--- src/rtl/seq_div_w_if.sv ---
// rtl/seq_div_w_if.sv - operand/result handshake bundle for the sequential divider
interface seq_div_w_if #(
    parameter int W = 16
);
    logic         load;
    logic         sgn;
    logic [W-1:0] x;
    logic [W-1:0] y;
    logic         ready;
    logic         done;
    logic [W-1:0] q;
    logic [W-1:0] r;
    logic         dbz;

    // Controller side: issues operands, observes results
    modport master (
        output load, sgn, x, y,
        input  ready, done, q, r, dbz
    );

    // Divider side
    modport slave (
        input  load, sgn, x, y,
        output ready, done, q, r, dbz
    );
endinterface

--- src/rtl/seq_div_w.sv ---
// rtl/seq_div_w.sv - multi-cycle restoring divider, one quotient bit per clock; SIGNED_DIV_EN enables signed mode
module seq_div_w #(
    parameter int W  = 16,
    parameter int CW = 6
) (
    input logic         clk_i,
    input logic         rst_i,
    seq_div_w_if.slave  bus
);
    typedef enum logic [1:0] {
        S_IDLE,
        S_RUN,
        S_ZERO
    } state_t;

    state_t        state_q, state_d;
    logic [CW-1:0] cnt_q, cnt_d;
    logic [W-1:0]  rem_q, rem_d;
    logic [W-1:0]  dq_q, dq_d;     // dividend shifting out, quotient shifting in
    logic [W-1:0]  div_q, div_d;
    logic [W-1:0]  q_q, q_d;
    logic [W-1:0]  r_q, r_d;
    logic          dbz_q, dbz_d;
    logic          done_q, done_d;
    logic          negq_q, negq_d; // quotient sign correction at done
    logic          negr_q, negr_d; // remainder follows the dividend sign

    logic [W:0]    diff;
    logic [W-1:0]  rem_n, dq_n;
    logic [W-1:0]  mag_x, mag_y;
    logic          sx, sy;

`ifndef SIGNED_DIV_EN
    logic unused_sgn;
    assign unused_sgn = bus.sgn;
`endif

    // Next-state, datapath step and result formation
    always_comb begin
        state_d = state_q;
        cnt_d   = cnt_q;
        rem_d   = rem_q;
        dq_d    = dq_q;
        div_d   = div_q;
        q_d     = q_q;
        r_d     = r_q;
        dbz_d   = dbz_q;
        done_d  = 1'b0;
        negq_d  = negq_q;
        negr_d  = negr_q;

`ifdef SIGNED_DIV_EN
        sx    = bus.sgn & bus.x[W-1];
        sy    = bus.sgn & bus.y[W-1];
        mag_x = sx ? -bus.x : bus.x;
        mag_y = sy ? -bus.y : bus.y;
`else
        sx    = 1'b0;
        sy    = 1'b0;
        mag_x = bus.x;
        mag_y = bus.y;
`endif

        // Trial subtraction of the divisor from the shifted partial remainder
        diff = {rem_q, dq_q[W-1]} - {1'b0, div_q};
        if (diff[W]) begin
            rem_n = {rem_q[W-2:0], dq_q[W-1]};
            dq_n  = {dq_q[W-2:0], 1'b0};
        end else begin
            rem_n = diff[W-1:0];
            dq_n  = {dq_q[W-2:0], 1'b1};
        end

        case (state_q)
            S_IDLE: begin
                if (bus.load) begin
                    rem_d  = '0;
                    div_d  = mag_y;
                    negq_d = sx ^ sy;
                    negr_d = sx;
                    if (bus.y == '0) begin
                        // Raw dividend kept so the zero-divisor result returns x unchanged
                        dq_d    = bus.x;
                        state_d = S_ZERO;
                    end else begin
                        dq_d    = mag_x;
                        cnt_d   = CW'(W);
                        state_d = S_RUN;
                    end
                end
            end
            S_RUN: begin
                rem_d = rem_n;
                dq_d  = dq_n;
                cnt_d = cnt_q - CW'(1);
                if (cnt_q == CW'(1)) begin
                    q_d     = negq_q ? -dq_n : dq_n;
                    r_d     = negr_q ? -rem_n : rem_n;
                    dbz_d   = 1'b0;
                    done_d  = 1'b1;
                    state_d = S_IDLE;
                end
            end
            S_ZERO: begin
                q_d     = '1;
                r_d     = dq_q;
                dbz_d   = 1'b1;
                done_d  = 1'b1;
                state_d = S_IDLE;
            end
            default: state_d = S_IDLE;
        endcase
    end

    // State and result registers; reset discards any in-flight division
    always_ff @(posedge clk_i) begin
        if (rst_i) begin
            state_q <= S_IDLE;
            cnt_q   <= '0;
            rem_q   <= '0;
            dq_q    <= '0;
            div_q   <= '0;
            q_q     <= '0;
            r_q     <= '0;
            dbz_q   <= 1'b0;
            done_q  <= 1'b0;
            negq_q  <= 1'b0;
            negr_q  <= 1'b0;
        end else begin
            state_q <= state_d;
            cnt_q   <= cnt_d;
            rem_q   <= rem_d;
            dq_q    <= dq_d;
            div_q   <= div_d;
            q_q     <= q_d;
            r_q     <= r_d;
            dbz_q   <= dbz_d;
            done_q  <= done_d;
            negq_q  <= negq_d;
            negr_q  <= negr_d;
        end
    end

    assign bus.ready = (state_q == S_IDLE);
    assign bus.done  = done_q;
    assign bus.q     = q_q;
    assign bus.r     = r_q;
    assign bus.dbz   = dbz_q;
endmodule

--- src/flat_wrapper.sv ---
// flat-port wrapper written by rule: the top's interface ports become plain ports
module seq_div_w_flat 
#(
    parameter int W  = 16,
    parameter int CW = 6
)
  (clk_i, rst_i, bus_load, bus_sgn, bus_x, bus_y, bus_ready, bus_done, bus_q, bus_r, bus_dbz);
  seq_div_w_if #(.W(W)) bus_i ();
  input logic clk_i;
  input logic rst_i;
  input wire logic [$bits(bus_i.load)-1:0] bus_load;
  input wire logic [$bits(bus_i.sgn)-1:0] bus_sgn;
  input wire logic [$bits(bus_i.x)-1:0] bus_x;
  input wire logic [$bits(bus_i.y)-1:0] bus_y;
  output wire logic [$bits(bus_i.ready)-1:0] bus_ready;
  output wire logic [$bits(bus_i.done)-1:0] bus_done;
  output wire logic [$bits(bus_i.q)-1:0] bus_q;
  output wire logic [$bits(bus_i.r)-1:0] bus_r;
  output wire logic [$bits(bus_i.dbz)-1:0] bus_dbz;
  assign bus_i.load = bus_load;
  assign bus_i.sgn = bus_sgn;
  assign bus_i.x = bus_x;
  assign bus_i.y = bus_y;
  assign bus_ready = bus_i.ready;
  assign bus_done = bus_i.done;
  assign bus_q = bus_i.q;
  assign bus_r = bus_i.r;
  assign bus_dbz = bus_i.dbz;
  seq_div_w #(.W(W), .CW(CW)) u_core (.clk_i(clk_i), .rst_i(rst_i), .bus(bus_i));
endmodule
--- config.mk ---
export PLATFORM = ihp-sg13g2
export DESIGN_NAME = seq_div_w_flat
export DESIGN_NICKNAME = d
export VERILOG_FILES = /design/src/rtl/seq_div_w_if.sv /design/src/rtl/seq_div_w.sv /design/src/flat_wrapper.sv
export SDC_FILE = /design/constraint.sdc
export NUM_CORES = 1
export LEC_CHECK = 0
export ABC_CLOCK_PERIOD_IN_PS = 3700
export BUFFER_PORTS_ARGS = -buffer_cell sg13g2_buf_2
export CORE_MARGIN = 24
export CORE_UTILIZATION = 63
export CTS_CLUSTER_SIZE = 4
export DETAILED_ROUTE_END_ITERATION = 7
export GPL_ROUTABILITY_DRIVEN = 0
export PLACE_DENSITY = 0.95
export SYNTH_ARGS = -nofsm -noshare
export SYNTH_HDL_FRONTEND = slang
export SYNTH_SLANG_ARGS = --single-unit
export TNS_END_PERCENT = 50
--- constraint.sdc ---
create_clock -name clk_i -period 3.7 [get_ports clk_i]
set_clock_uncertainty 0.1 [all_clocks]
set_input_delay 0.74 -clock clk_i [delete_from_list [all_inputs] [get_ports clk_i]]
set_output_delay 0.74 -clock clk_i [all_outputs]
set_load 0.01 [all_outputs]
==> summary.txt, run 1 <==
Outcome
  – Status: finished with violations
  – Violated checks: max-fanout violations

Floorplan
  – Number of tapcells: 0
  – Initial core utilization: 0.655
  – Count of standard-cell rows: 31
  – Die extent in x: 170 um
  – I/O Pins: 71
  – Die area: 28800 um^2
  – Area of the core region: 14200 um^2
  – Chip Height: 170 um

Clock tree
  – Post_cts resized: 0
  – Clk slew on worst S/H paths: 0.04 ns
  – Clock tree from TritonCTS: built
  – Hold buffer count at CTS: 0
  – Cell at the root of the clock tree: buf_4
  – CTS sink cnt: 90
  – Later-pin clock latency in the skew report: 0.34 ns
  – Number of buffers inserted to repair setup after CTS: 0
  – Number of buffers created by CTS: 17
  – Number of H-tree branching levels: 4
  – Maximum number of buffers from clock root to sink: 2

Power and ir drop
  – Flop pwr share: 0.605
  – Power dissipated by switching net loads: 0.490 mW
  – Power density normalized to cell area: 213 nW/um^2
  – Combinational share of power: 0.148
  – Net Sw Frac: 0.210
  – Reported leakage power: 266 nW
  – Cell Int Power: 1.84 mW
  – Clock network fraction of design power: 0.247
  – VDD IR max: 0.00264 V

Worst setup path
  – Element type at the critical path start: register
  – Arrival @ worst endpoint: 2.73 ns
  – Endpoint type of the worst setup path: register
  – Slack of the worst reg-to-reg path: 1.07 ns
  – Endpoint of the most critical register-to-register path: u_core.bus.r[7]
  – Maximum net fanout on the critical path: 8
  – Cells on worst reg2reg path: 13
  – Beginning of the worst register-to-register path: u_core.div_q[0]
  – Worst setup path class: reg -> reg
  – Required time of the worst setup path: 3.80 ns

Final layout
  – Fraction of layout cells with a size suffix above 1: 0.125
  – Final-stage net count: 843
  – Inserted Diodes: 0
  – Post-synthesis to final-layout area growth: 17.3%
  – Fillcell total: 639
  – Final Instance Area: 10900 um^2

Place
  – Area post-placement: 10500 um^2
  – Number of input and output port buffers inserted: 69
  – Detailed-placement wirelength estimate: 15.5 mm

Timing
  – Period minus WS final: 2.63 ns
  – Normalized max-slew margin: 0.808
  – Final-report max-slew violation count: 0
  – Tightest Pin Transition: 0.480 ns
  – Period Utilization, post-route: 0.711
  – Number of setup violations in the final report: 0
  – RSZ-0062 raised after global routing: false
  – Final Hold Fails: 0
  – Achievable frequency: 0.380 GHz
  – Setup TNS after final layout: 0 ns
  – Number of max-fanout violations in the final report: 1

Global routing
  – Global-route wire length before repair: 31.1 mm
  – Number of antenna violations at the first check in global routing: 0
  – Overall routing resource usage: 0.0928
  – Largest net degree at the start of global routing: 17
  – Number of global-route vias before repair: 4793
  – Remaining global-route overflow: 0

Synthesis
  – Gate Count Post-Synth: 634
  – Sequential fraction of the synthesis area: 0.473
  – Most repeated cell in the gate-level netlist after synthesis: nand2_1
  – Cell types with the highest counts after synthesis: 96 x nand2_1, 90 x dfrbpq_1, 72 x a21oi_1
  – Area share of the largest cell type after synthesis: 0.473
  – Post-synth top area cell: dfrbpq_1
  – Yosys Warn Count: 1
  – Synth Register Bits: 90
  – Xor-xnor portion of the synthesized cell area: 0.0452
  – Mapped cell area: 9320 um^2
  – Combinational family with the most area after synthesis: simple AND/OR/NAND/NOR gates
  – Simple-gate share of the synthesized area: 0.287
  – Mux cell area share after synthesis: 0.00409
  – Compound-cell area share of the yosys netlist: 0.137
  – Mean Syn Cell Area: 14.7 um^2
  – Top FF cell, synth: dfrbpq_1
  – Number of different library cells in the post-synthesis netlist: 37
  – Cell types occupying the most area after synthesis: dfrbpq_1 47%, nand2_1 7.5%, a21oi_1 7.0%

Routing
  – First-iteration detailed-routing DRC count: 380
  – Number of detailed-routing iterations run before antenna repair: 4
  – Routed via count: 4934
  – Routed wirelength normalized by instance count: 23.8 um
  – Post-DRT Antenna Nets: 0
  – Wire length reported by the detailed router: 19.3 mm
  – Detailed-route DRC error count: 0
  – Vias/cell: 6.08

Hold path
  – Hold Path Sink: u_core.rem_q[2]
  – Hold Crit Class: reg -> reg
  – Start point of the worst hold path: u_core.rem_q[2]
  – Cells on Worst Hold Path: 2

Job
  – Max_cap viols: 0
==> state kept, by name (all words and copies together) (netlist names) <==
register	count
u_core.bus.dbz	1
u_core.bus.done	1
u_core.bus.q	16
u_core.bus.r	16
u_core.cnt_q	6
u_core.div_q	16
u_core.dq_q	16
u_core.rem_q	16
u_core.state_q	2
==> power groups by stage <==
stage / Clock, mW / Sequential [mW] / Combinational [mW]
after floorplan: 0 / 1.41 / 0.273
after global placement: 0 / 1.42 / 0.322
after detailed placement: 0 / 1.42 / 0.335
after CTS: 0.583 / 1.41 / 0.338
after global routing: 0.622 / 1.42 / 0.383
final: 0.575 / 1.41 / 0.346
==> logic make-up after synthesis <==
kind of cell	count (synthesis)
xor gates and xnor gates	29
DFF	90
and+or+nand+nor	312
muxes	2
other	1
AOI/OAI and AO/OA	135
buffers and inverters	65
==> critical path, cell delays in order (launching register included) <==
cell	delay (ns)
dfrbpq_1	0.22
nor2b_2	0.16
a221oi_1	0.13
o21ai_1	0.20
nand4_1	0.22
nand4_1	0.12
nand4_1	0.24
mux2_2	0.23
nor2_2	0.14
buf_1	0.17
buf_1	0.22
and2_1	0.14
xnor2_1	0.09
o21ai_1	0.11
==> per-stage QoR <==
step	setup slack [ns]	std cells	hold slack, ns	utilization	power (mW)
2_1_floorplan	1.77	723	0.168	-	1.68
4_1_cts	1.11	811	0.196	0.769	2.33
3_3_place_gp	1.22	788	0.183	0.739	1.74
6_report	1.07	811	0.195	0.769	2.33
5_1_grt	0.884	811	0.219	0.769	2.42
3_5_place_dp	1.13	788	0.187	0.739	1.76
==> worst max path at each step <==
stage                           from          endpoint  slack, ns  cells past startpoint
floorplan            u_core.div_q[1]  u_core.bus.r[10]       1.77                     13
global placement     u_core.div_q[0]  u_core.bus.r[11]       1.22                     13
detailed placement  u_core.div_q[10]   u_core.bus.r[7]       1.13                     13
CTS                 u_core.div_q[10]  u_core.bus.r[11]       1.11                     13
global route         u_core.div_q[0]   u_core.rem_q[8]       0.88                     13
finish               u_core.div_q[0]   u_core.bus.r[7]       1.07                     13
==> per-layer routing <==
metal   routed length (um)  vias to the layer above  global-route usage
Metal1                   -                     2496                   -
Metal2               10500                     2223               0.256
Metal3                7860                      211               0.130
Metal4                 906                        4                   0
Metal5                  22                        -                   0
==> cell type report <==
| cell class | count | area (um^2) | area share |
|---|---|---|---|
| inverter | 17 | 96.2 | 0.00879 |
| clock buffer | 17 | 392 | 0.0358 |
| sequential | 90 | 4410 | 0.403 |
| tie | 90 | 653 | 0.0597 |
| timing repair buffer | 113 | 945 | 0.0864 |
| multi-input combinational | 478 | 4410 | 0.403 |
| clock inverter | 6 | 32.7 | 0.00299 |
==> placed cells by master (no fill, tap or decap), types with 2 or more instances in the layout <==
| master | instances |
|---|---|
| xor2_1 | 13 |
| a21oi_1 | 72 |
| nand2b_1 | 15 |
| xnor2_1 | 16 |
| nand3_1 | 22 |
| o21ai_1 | 47 |
| or2_1 | 5 |
| nand4_1 | 25 |
| buf_2 | 69 |
| nand2_1 | 96 |
| a22oi_1 | 6 |
| buf_1 | 44 |
| nand2_2 | 8 |
| and3_1 | 4 |
| nor4_1 | 5 |
| and2_1 | 20 |
| buf_8 | 16 |
| nor2_1 | 57 |
| a221oi_1 | 3 |
| dfrbpq_1 | 90 |
| a21o_1 | 7 |
| nor2b_1 | 10 |
| nor3_1 | 38 |
| inv_2 | 2 |
| inv_1 | 21 |
| tiehi | 90 |
Power figures use the tool's default switching activity.
==> inputs of run 2 (changes only) <==
--- a/config.mk
+++ b/config.mk
@@ -5,14 +5,14 @@
 export SDC_FILE = /design/constraint.sdc
 export NUM_CORES = 1
 export LEC_CHECK = 0
-export ABC_CLOCK_PERIOD_IN_PS = 3700
+export ABC_CLOCK_PERIOD_IN_PS = 2550
 export BUFFER_PORTS_ARGS = -buffer_cell sg13g2_buf_2
 export CORE_MARGIN = 24
-export CORE_UTILIZATION = 63
+export CORE_UTILIZATION = 58
 export CTS_CLUSTER_SIZE = 4
 export DETAILED_ROUTE_END_ITERATION = 7
 export GPL_ROUTABILITY_DRIVEN = 0
-export PLACE_DENSITY = 0.95
+export PLACE_DENSITY = 0.9
 export SYNTH_ARGS = -nofsm -noshare
 export SYNTH_HDL_FRONTEND = slang
 export SYNTH_SLANG_ARGS = --single-unit
==> constraint.sdc (replaced) <==
create_clock -name clk_i -period 2.55 [get_ports clk_i]
set_clock_uncertainty 0.1 [all_clocks]
set_input_delay 0.51 -clock clk_i [delete_from_list [all_inputs] [get_ports clk_i]]
set_output_delay 0.51 -clock clk_i [all_outputs]
set_load 0.01 [all_outputs]
==> summary.txt, run 2 (synthesized netlist as in run 1, its figures left out) <==
Worst setup path
  – Dominant cell type by count on the critical path: nand4_1
  – Required time of the worst setup path: 2.65 ns (-1.15 ns)
  – CP Cell Sequence: nor2b_2, a221oi_1, o21ai_1, nand4_1, nand4_1, nand4_1, mux2_2, nor2_2, buf_1, nand2_1, xor2_1, o21ai_1
  – Count of buffering cells on the critical path with inverters included: 1 (-1)
  – Cell at the slowest stage of the critical path: nand4_1
  – Element type at the critical path start: register
  – Arrival @ worst endpoint: 2.47 ns (-0.26 ns)
  – Worst setup path class: reg -> reg
  – Cell class contributing the biggest share of worst-path delay: simple AND/OR/NAND/NOR gates
  – Highest cell delay on the worst timing path: 0.24 ns (about the same)
  – Endpoint type of the worst setup path: register
  – Maximum net fanout on the critical path: 6 (-2)
  – Slack of the worst reg-to-reg path: 0.18 ns (-0.89 ns)

Power and ir drop
  – Net Sw Frac: 0.214 (+0.00409)
  – VDD IR max: 0.00481 V (+82%)
  – Reported leakage power: 332 nW (+25%)
  – Power density normalized to cell area: 311 nW/um^2 (+46%)
  – Cell Int Power: 2.69 mW (+46%)
  – Power dissipated by switching net loads: 0.733 mW (+50%)
  – Clock network fraction of design power: 0.247 (about the same)
  – Flop pwr share: 0.599 (-0.006)
  – Combinational share of power: 0.154 (+0.006)

Routing
  – Length of routed Metal3 wiring: 8.08 mm (+2.9%)
  – First-iteration detailed-routing DRC count: 317 (-17%)
  – Vias/cell: 5.92 (-2.6%)
  – Number of detailed-routing iterations run before antenna repair: 4 (unchanged)
  – Routed wirelength normalized by instance count: 23.6 um (-0.70%)
  – Metal4 wire length: 1.01 mm (+11%)
  – Detailed-route DRC error count: 0 (unchanged)
  – Wire length reported by the detailed router: 19.3 mm (about the same)
  – Metal2 WL: 10.1 mm (-3.3%)
  – Routed via count: 4834 (-2.0%)
  – Post-DRT Antenna Nets: 0 (unchanged)

Floorplan
  – Count of standard-cell rows: 32 (+3.2%)
  – Area of the core region: 15300 um^2 (+7.7%)
  – Number of tapcells: 0 (unchanged)
  – Chip Height: 175 um (+3.0%)
  – I/O Pins: 71 (unchanged)
  – Die area: 30500 um^2 (+6.1%)
  – Die extent in x: 175 um (+3.0%)
  – Initial core utilization: 0.608 (-0.0469)

Outcome
  – Violated checks: max-fanout violations
  – Status: finished with violations

Timing
  – Number of max-fanout violations in the final report: 1 (unchanged)
  – Period Utilization, post-route: 0.930 (+0.219)
  – Final Hold Fails: 0 (unchanged)
  – Achievable frequency: 0.422 GHz (+11%)
  – Period minus WS final: 2.37 ns (-0.258 ns)
  – Tightest Pin Transition: 0.386 ns (-0.0940 ns)
  – Final worst setup slack: 0.178 ns (-0.892 ns)
  – RSZ-0062 raised after global routing: false
  – Final-report max-slew violation count: 0 (unchanged)
  – Smallest hold slack: 0.202 ns (+0.00725 ns)
  – Setup TNS after final layout: 0 ns (unchanged)
  – Number of setup violations in the final report: 0 (unchanged)
  – Normalized max-slew margin: 0.846 (+0.0375)

Clock tree
  – CTS sink cnt: 90 (unchanged)
  – Maximum number of buffers from clock root to sink: 2 (unchanged)
  – Later-pin clock latency in the skew report: 0.34 ns (about the same)
  – Number of H-tree branching levels: 4 (unchanged)
  – Number of buffers created by CTS: 17 (unchanged)
  – Clk slew on worst S/H paths: 0.03 ns (about the same)
  – Number of buffers inserted to repair setup after CTS: 0 (unchanged)
  – Post_cts resized: 0 (unchanged)
  – Cell at the root of the clock tree: buf_4
  – Clock tree from TritonCTS: built
  – Hold buffer count at CTS: 0 (unchanged)

Final layout
  – Inserted Diodes: 0 (unchanged)
  – Final core occ: 0.717 (-0.0516)
  – Commonest cells after routing, fill and taps aside: 96 x nand2_1, 90 x dfrbpq_1, 90 x tiehi
  – Commonest non-fill, non-tap cell in the layout: nand2_1
  – Final Instance Area: 11000 um^2 (+0.48%)
  – Fraction of layout cells with a size suffix above 1: 0.125 (+0.000462)
  – Final-stage net count: 848 (+0.59%)
  – Post-synthesis to final-layout area growth: 17.9%

Global routing
  – Global-route wire length before repair: 30.4 mm (-2.1%)
  – Number of antenna violations at the first check in global routing: 0 (unchanged)
  – Remaining global-route overflow: 0 (unchanged)
  – Number of global-route vias before repair: 4723 (-1.5%)
  – Overall routing resource usage: 0.0850 (-0.00782)
  – Largest net degree at the start of global routing: 17 (unchanged)

Hold path
  – Hold Crit Class: reg -> reg

Job
  – Max_cap viols: 0 (unchanged)

Place
  – Pre-CTS setup slack: 0.159 ns (-0.970 ns)
  – Number of input and output port buffers inserted: 69 (unchanged)
  – Area post-placement: 10600 um^2 (+0.36%)
  – Detailed-placement wirelength estimate: 15.5 mm (+0.51%)
## run 2: changes by cell type in the layout (fill, tap and decap cells not counted), sizes merged
cell | before | now
buf | 130 | 135
## run 2: per-stage QoR
step	instances	total power [mW]
2_1_floorplan	723	2.44
3_3_place_gp	791	2.55
3_5_place_dp	791	2.58
4_1_cts	814	3.42
5_1_grt	816	3.55
6_report	816	3.42
## run 2: worst reg2reg max path: cells and delay by family (launching register included)
kind | cells | stage delay [ns]
AND/OR/NAND/NOR | 6 | 0.93
AO/OA/AOI/OAI | 3 | 0.46
multiplexers | 1 | 0.22
flip-flops | 1 | 0.20
buffers and inverters | 1 | 0.18
XOR/XNOR | 1 | 0.14
## run 2: area by class of cell
class	count	area, um^2
fill	717	4340
tie	90	653
inverter	17	96.2
clock buffer	17	392
timing repair buffer	118	998
multi-input combinational	478	4410
clock inverter	6	32.7
sequential	90	4410
## run 2: final timing paths
| kind | from | endpoint | cells after the start |
|---|---|---|---|
| setup reg to reg | u_core.div_q[0] | u_core.rem_q[0] | 12 |
| setup / recovery | u_core.div_q[0] | u_core.rem_q[0] | 12 |
| hold reg to reg | u_core.rem_q[1] | u_core.rem_q[1] | 2 |
| hold / removal | u_core.rem_q[1] | u_core.rem_q[1] | 2 |
## run 2: metal layers
metal / up-vias / global-route usage / part of all wire
Metal5: - / 0 / 0.0015
Metal4: 2 / 0.000869 / 0.052
Metal3: 203 / 0.128 / 0.42
Metal2: 2140 / 0.221 / 0.53
Metal1: 2489 / - / -
## run 2: power by group through the flow
stage	registers [mW]	clock network (mW)	logic [mW]
final	2.05	0.844	0.528
after global routing	2.05	0.913	0.581
after CTS	2.05	0.856	0.513
after detailed placement	2.07	0	0.510
after global placement	2.06	0	0.486
after floorplan	2.05	0	0.396
==> inputs of run 3 (changes only) <==
--- a/config.mk
+++ b/config.mk
@@ -7,12 +7,14 @@
 export LEC_CHECK = 0
 export ABC_CLOCK_PERIOD_IN_PS = 2550
 export BUFFER_PORTS_ARGS = -buffer_cell sg13g2_buf_2
+export CORE_ASPECT_RATIO = 0.7
 export CORE_MARGIN = 24
 export CORE_UTILIZATION = 58
 export CTS_CLUSTER_SIZE = 4
 export DETAILED_ROUTE_END_ITERATION = 7
 export GPL_ROUTABILITY_DRIVEN = 0
 export PLACE_DENSITY = 0.9
+export RECOVER_POWER = 25
 export SYNTH_ARGS = -nofsm -noshare
 export SYNTH_HDL_FRONTEND = slang
 export SYNTH_SLANG_ARGS = --single-unit
==> summary.txt, run 3 (synthesized netlist as in run 1, its figures left out) <==
Outcome
  – Status: finished with violations
  – Violated checks: max-fanout violations

Worst setup path
  – CP Cell Sequence: nand2b_1, a221oi_1, o21ai_1, and3_1, o21ai_1, a21oi_1, a221oi_1, or2_1, and4_1, a21o_1, a21oi_1
  – Slack of the worst reg-to-reg path: 0.20 ns (+0.02 ns)
  – Maximum net fanout on the critical path: 5 (-1)
  – Endpoint type of the worst setup path: register
  – Required time of the worst setup path: 2.62 ns (-0.03 ns)
  – Element type at the critical path start: register
  – Cell at the slowest stage of the critical path: a221oi_1
  – Beginning of the worst register-to-register path: u_core.div_q[1]
  – Arrival @ worst endpoint: 2.42 ns (-0.05 ns)
  – Highest cell delay on the worst timing path: 0.34 ns (+0.10 ns)
  – Endpoint of the most critical register-to-register path: u_core.bus.r[10]
  – Cells on worst reg2reg path: 11 (-1)
  – Worst setup path class: reg -> reg

Floorplan
  – Count of standard-cell rows: 27 (-16%)
  – Area of the core region: 15400 um^2 (+0.67%)
  – Number of tapcells: 0 (unchanged)
  – Chip Height: 154 um (-12%)
  – I/O Pins: 71 (unchanged)
  – Initial core utilization: 0.604 (-0.00408)
  – Die area: 30700 um^2 (+0.64%)
  – Die extent in x: 200 um (+14%)

Clock tree
  – Cell at the root of the clock tree: buf_8
  – Number of H-tree branching levels: 4 (unchanged)
  – Hold buffer count at CTS: 0 (unchanged)
  – Later-pin clock latency in the skew report: 0.30 ns (-0.04 ns)
  – Number of buffers created by CTS: 17 (unchanged)
  – Maximum number of buffers from clock root to sink: 2 (unchanged)
  – Clock tree from TritonCTS: built
  – Clk slew on worst S/H paths: 0.03 ns (about the same)
  – Number of buffers inserted to repair setup after CTS: 0 (unchanged)
  – CTS sink cnt: 90 (unchanged)
  – Post_cts resized: 0 (unchanged)

Power and ir drop
  – VDD IR max: 0.0188 V (+290%)
  – Power density normalized to cell area: 350 nW/um^2 (+12%)
  – Power, Total: 3.95 mW (+16%)
  – Reported leakage power: 320 nW (-3.7%)

Hold path
  – Hold Path Sink: u_core.rem_q[2]
  – Hold Crit Class: reg -> reg
  – Cells on Worst Hold Path: 2 (unchanged)
  – Start point of the worst hold path: u_core.rem_q[2]

Timing
  – Period minus WS final: 2.35 ns (-0.0210 ns)
  – Achievable frequency: 0.425 GHz (+0.89%)
  – Final worst setup slack: 0.199 ns (+0.0210 ns)
  – Setup TNS after final layout: 0 ns (unchanged)
  – Period Utilization, post-route: 0.922 (-0.00823)
  – Smallest hold slack: 0.197 ns (-0.00569 ns)
  – Number of setup violations in the final report: 0 (unchanged)
  – RSZ-0062 raised after global routing: false
  – Final-report max-slew violation count: 0 (unchanged)
  – Number of max-fanout violations in the final report: 1 (unchanged)
  – Final Hold Fails: 0 (unchanged)
  – Tightest Pin Transition: 0.437 ns (+0.0510 ns)
  – Normalized max-slew margin: 0.826 (-0.0203)

Routing
  – Wire length reported by the detailed router: 20.2 mm (+4.9%)
  – Routed wirelength normalized by instance count: 24.8 um (+5.0%)
  – Number of detailed-routing iterations run before antenna repair: 5 (+1)
  – Vias/cell: 6.00 (+1.4%)
  – Post-DRT Antenna Nets: 0 (unchanged)
  – First-iteration detailed-routing DRC count: 571 (+80%)
  – Detailed-route DRC error count: 0 (unchanged)
  – Routed via count: 4894 (+1.2%)

Global routing
  – Metal2 track demand over resource in global routing: 0.221 (-0.000767)
  – Largest net degree at the start of global routing: 17 (unchanged)
  – Overall routing resource usage: 0.0901 (+0.00515)
  – Metal3 capacity usage during global routing: 0.147 (+0.0189)
  – Remaining global-route overflow: 0 (unchanged)
  – Global-route wire length before repair: 32.0 mm (+5.1%)
  – Number of global-route vias before repair: 4827 (+2.2%)
  – Most congested layer reported by global routing: Metal2
  – Number of antenna violations at the first check in global routing: 0 (unchanged)
  – Metal4 track utilization from global routing: 0.000433 (-0.000436)

Job
  – Max_cap viols: 0 (unchanged)

Place
  – Cell total after placement: 790 (-0.13%)
  – Area post-placement: 10500 um^2 (-0.21%)
  – Pre-CTS setup slack: 0.189 ns (+0.0300 ns)
  – Number of input and output port buffers inserted: 69 (unchanged)
  – Detailed-placement wirelength estimate: 16.0 mm (+3.0%)

Final layout
  – Fraction of layout cells with a size suffix above 1: 0.0994 (-0.0256)
  – Final core occ: 0.731 (+0.0145)
  – Post-synthesis to final-layout area growth: 21.1%
  – Final-stage net count: 847 (-0.12%)
  – Commonest non-fill, non-tap cell in the layout: nand2_1
  – Final Instance Area: 11300 um^2 (+2.7%)
  – Commonest cells after routing, fill and taps aside: 96 x nand2_1, 90 x dfrbpq_1, 90 x tiehi
  – Non-filler cells, final: 815 (-0.12%)
  – Inserted Diodes: 0 (unchanged)
[run 3: how the worst max path moves through the flow]
stage / start / end / depth (start not counted)
floorplan: u_core.div_q[1] / u_core.bus.r[10] / 13
global placement: u_core.div_q[6] / u_core.bus.r[5] / 12
detailed placement: u_core.div_q[0] / u_core.bus.r[5] / 12
CTS: u_core.div_q[0] / u_core.bus.r[5] / 12
global route: u_core.div_q[1] / u_core.bus.r[10] / 11
finish: u_core.div_q[1] / u_core.bus.r[10] / 11
[run 3: metal layers]
layer   routed length [um]  vias up
Metal2               10300     2240
Metal1                   -     2489
Metal3                9140      165
Metal5                   0        -
Metal4                 805        0
[run 3: critical path, delay by kind of cell, from the launching register on]
kind | cells | cell delay, ns
and+or+nand+nor | 4 | 0.60
AOI/OAI and AO/OA | 7 | 1.31
DFF | 1 | 0.21
[run 3: area by class of cell]
cell class	count	area (um^2)
Timing Repair Buffer	117	938
Sequential cell	90	4410
Fill cell	733	4140
Tie cell	90	653
Clock inverter	6	32.7
Clock buffer	17	749
Inverter	17	96.2
Multi-Input combinational cell	478	4410
[run 3: report_power, final]
part           switching (mW)  internal (mW)
registers              0.0536           2.00
logic                   0.317          0.199
clock network           0.434          0.945
total                   0.805           3.15
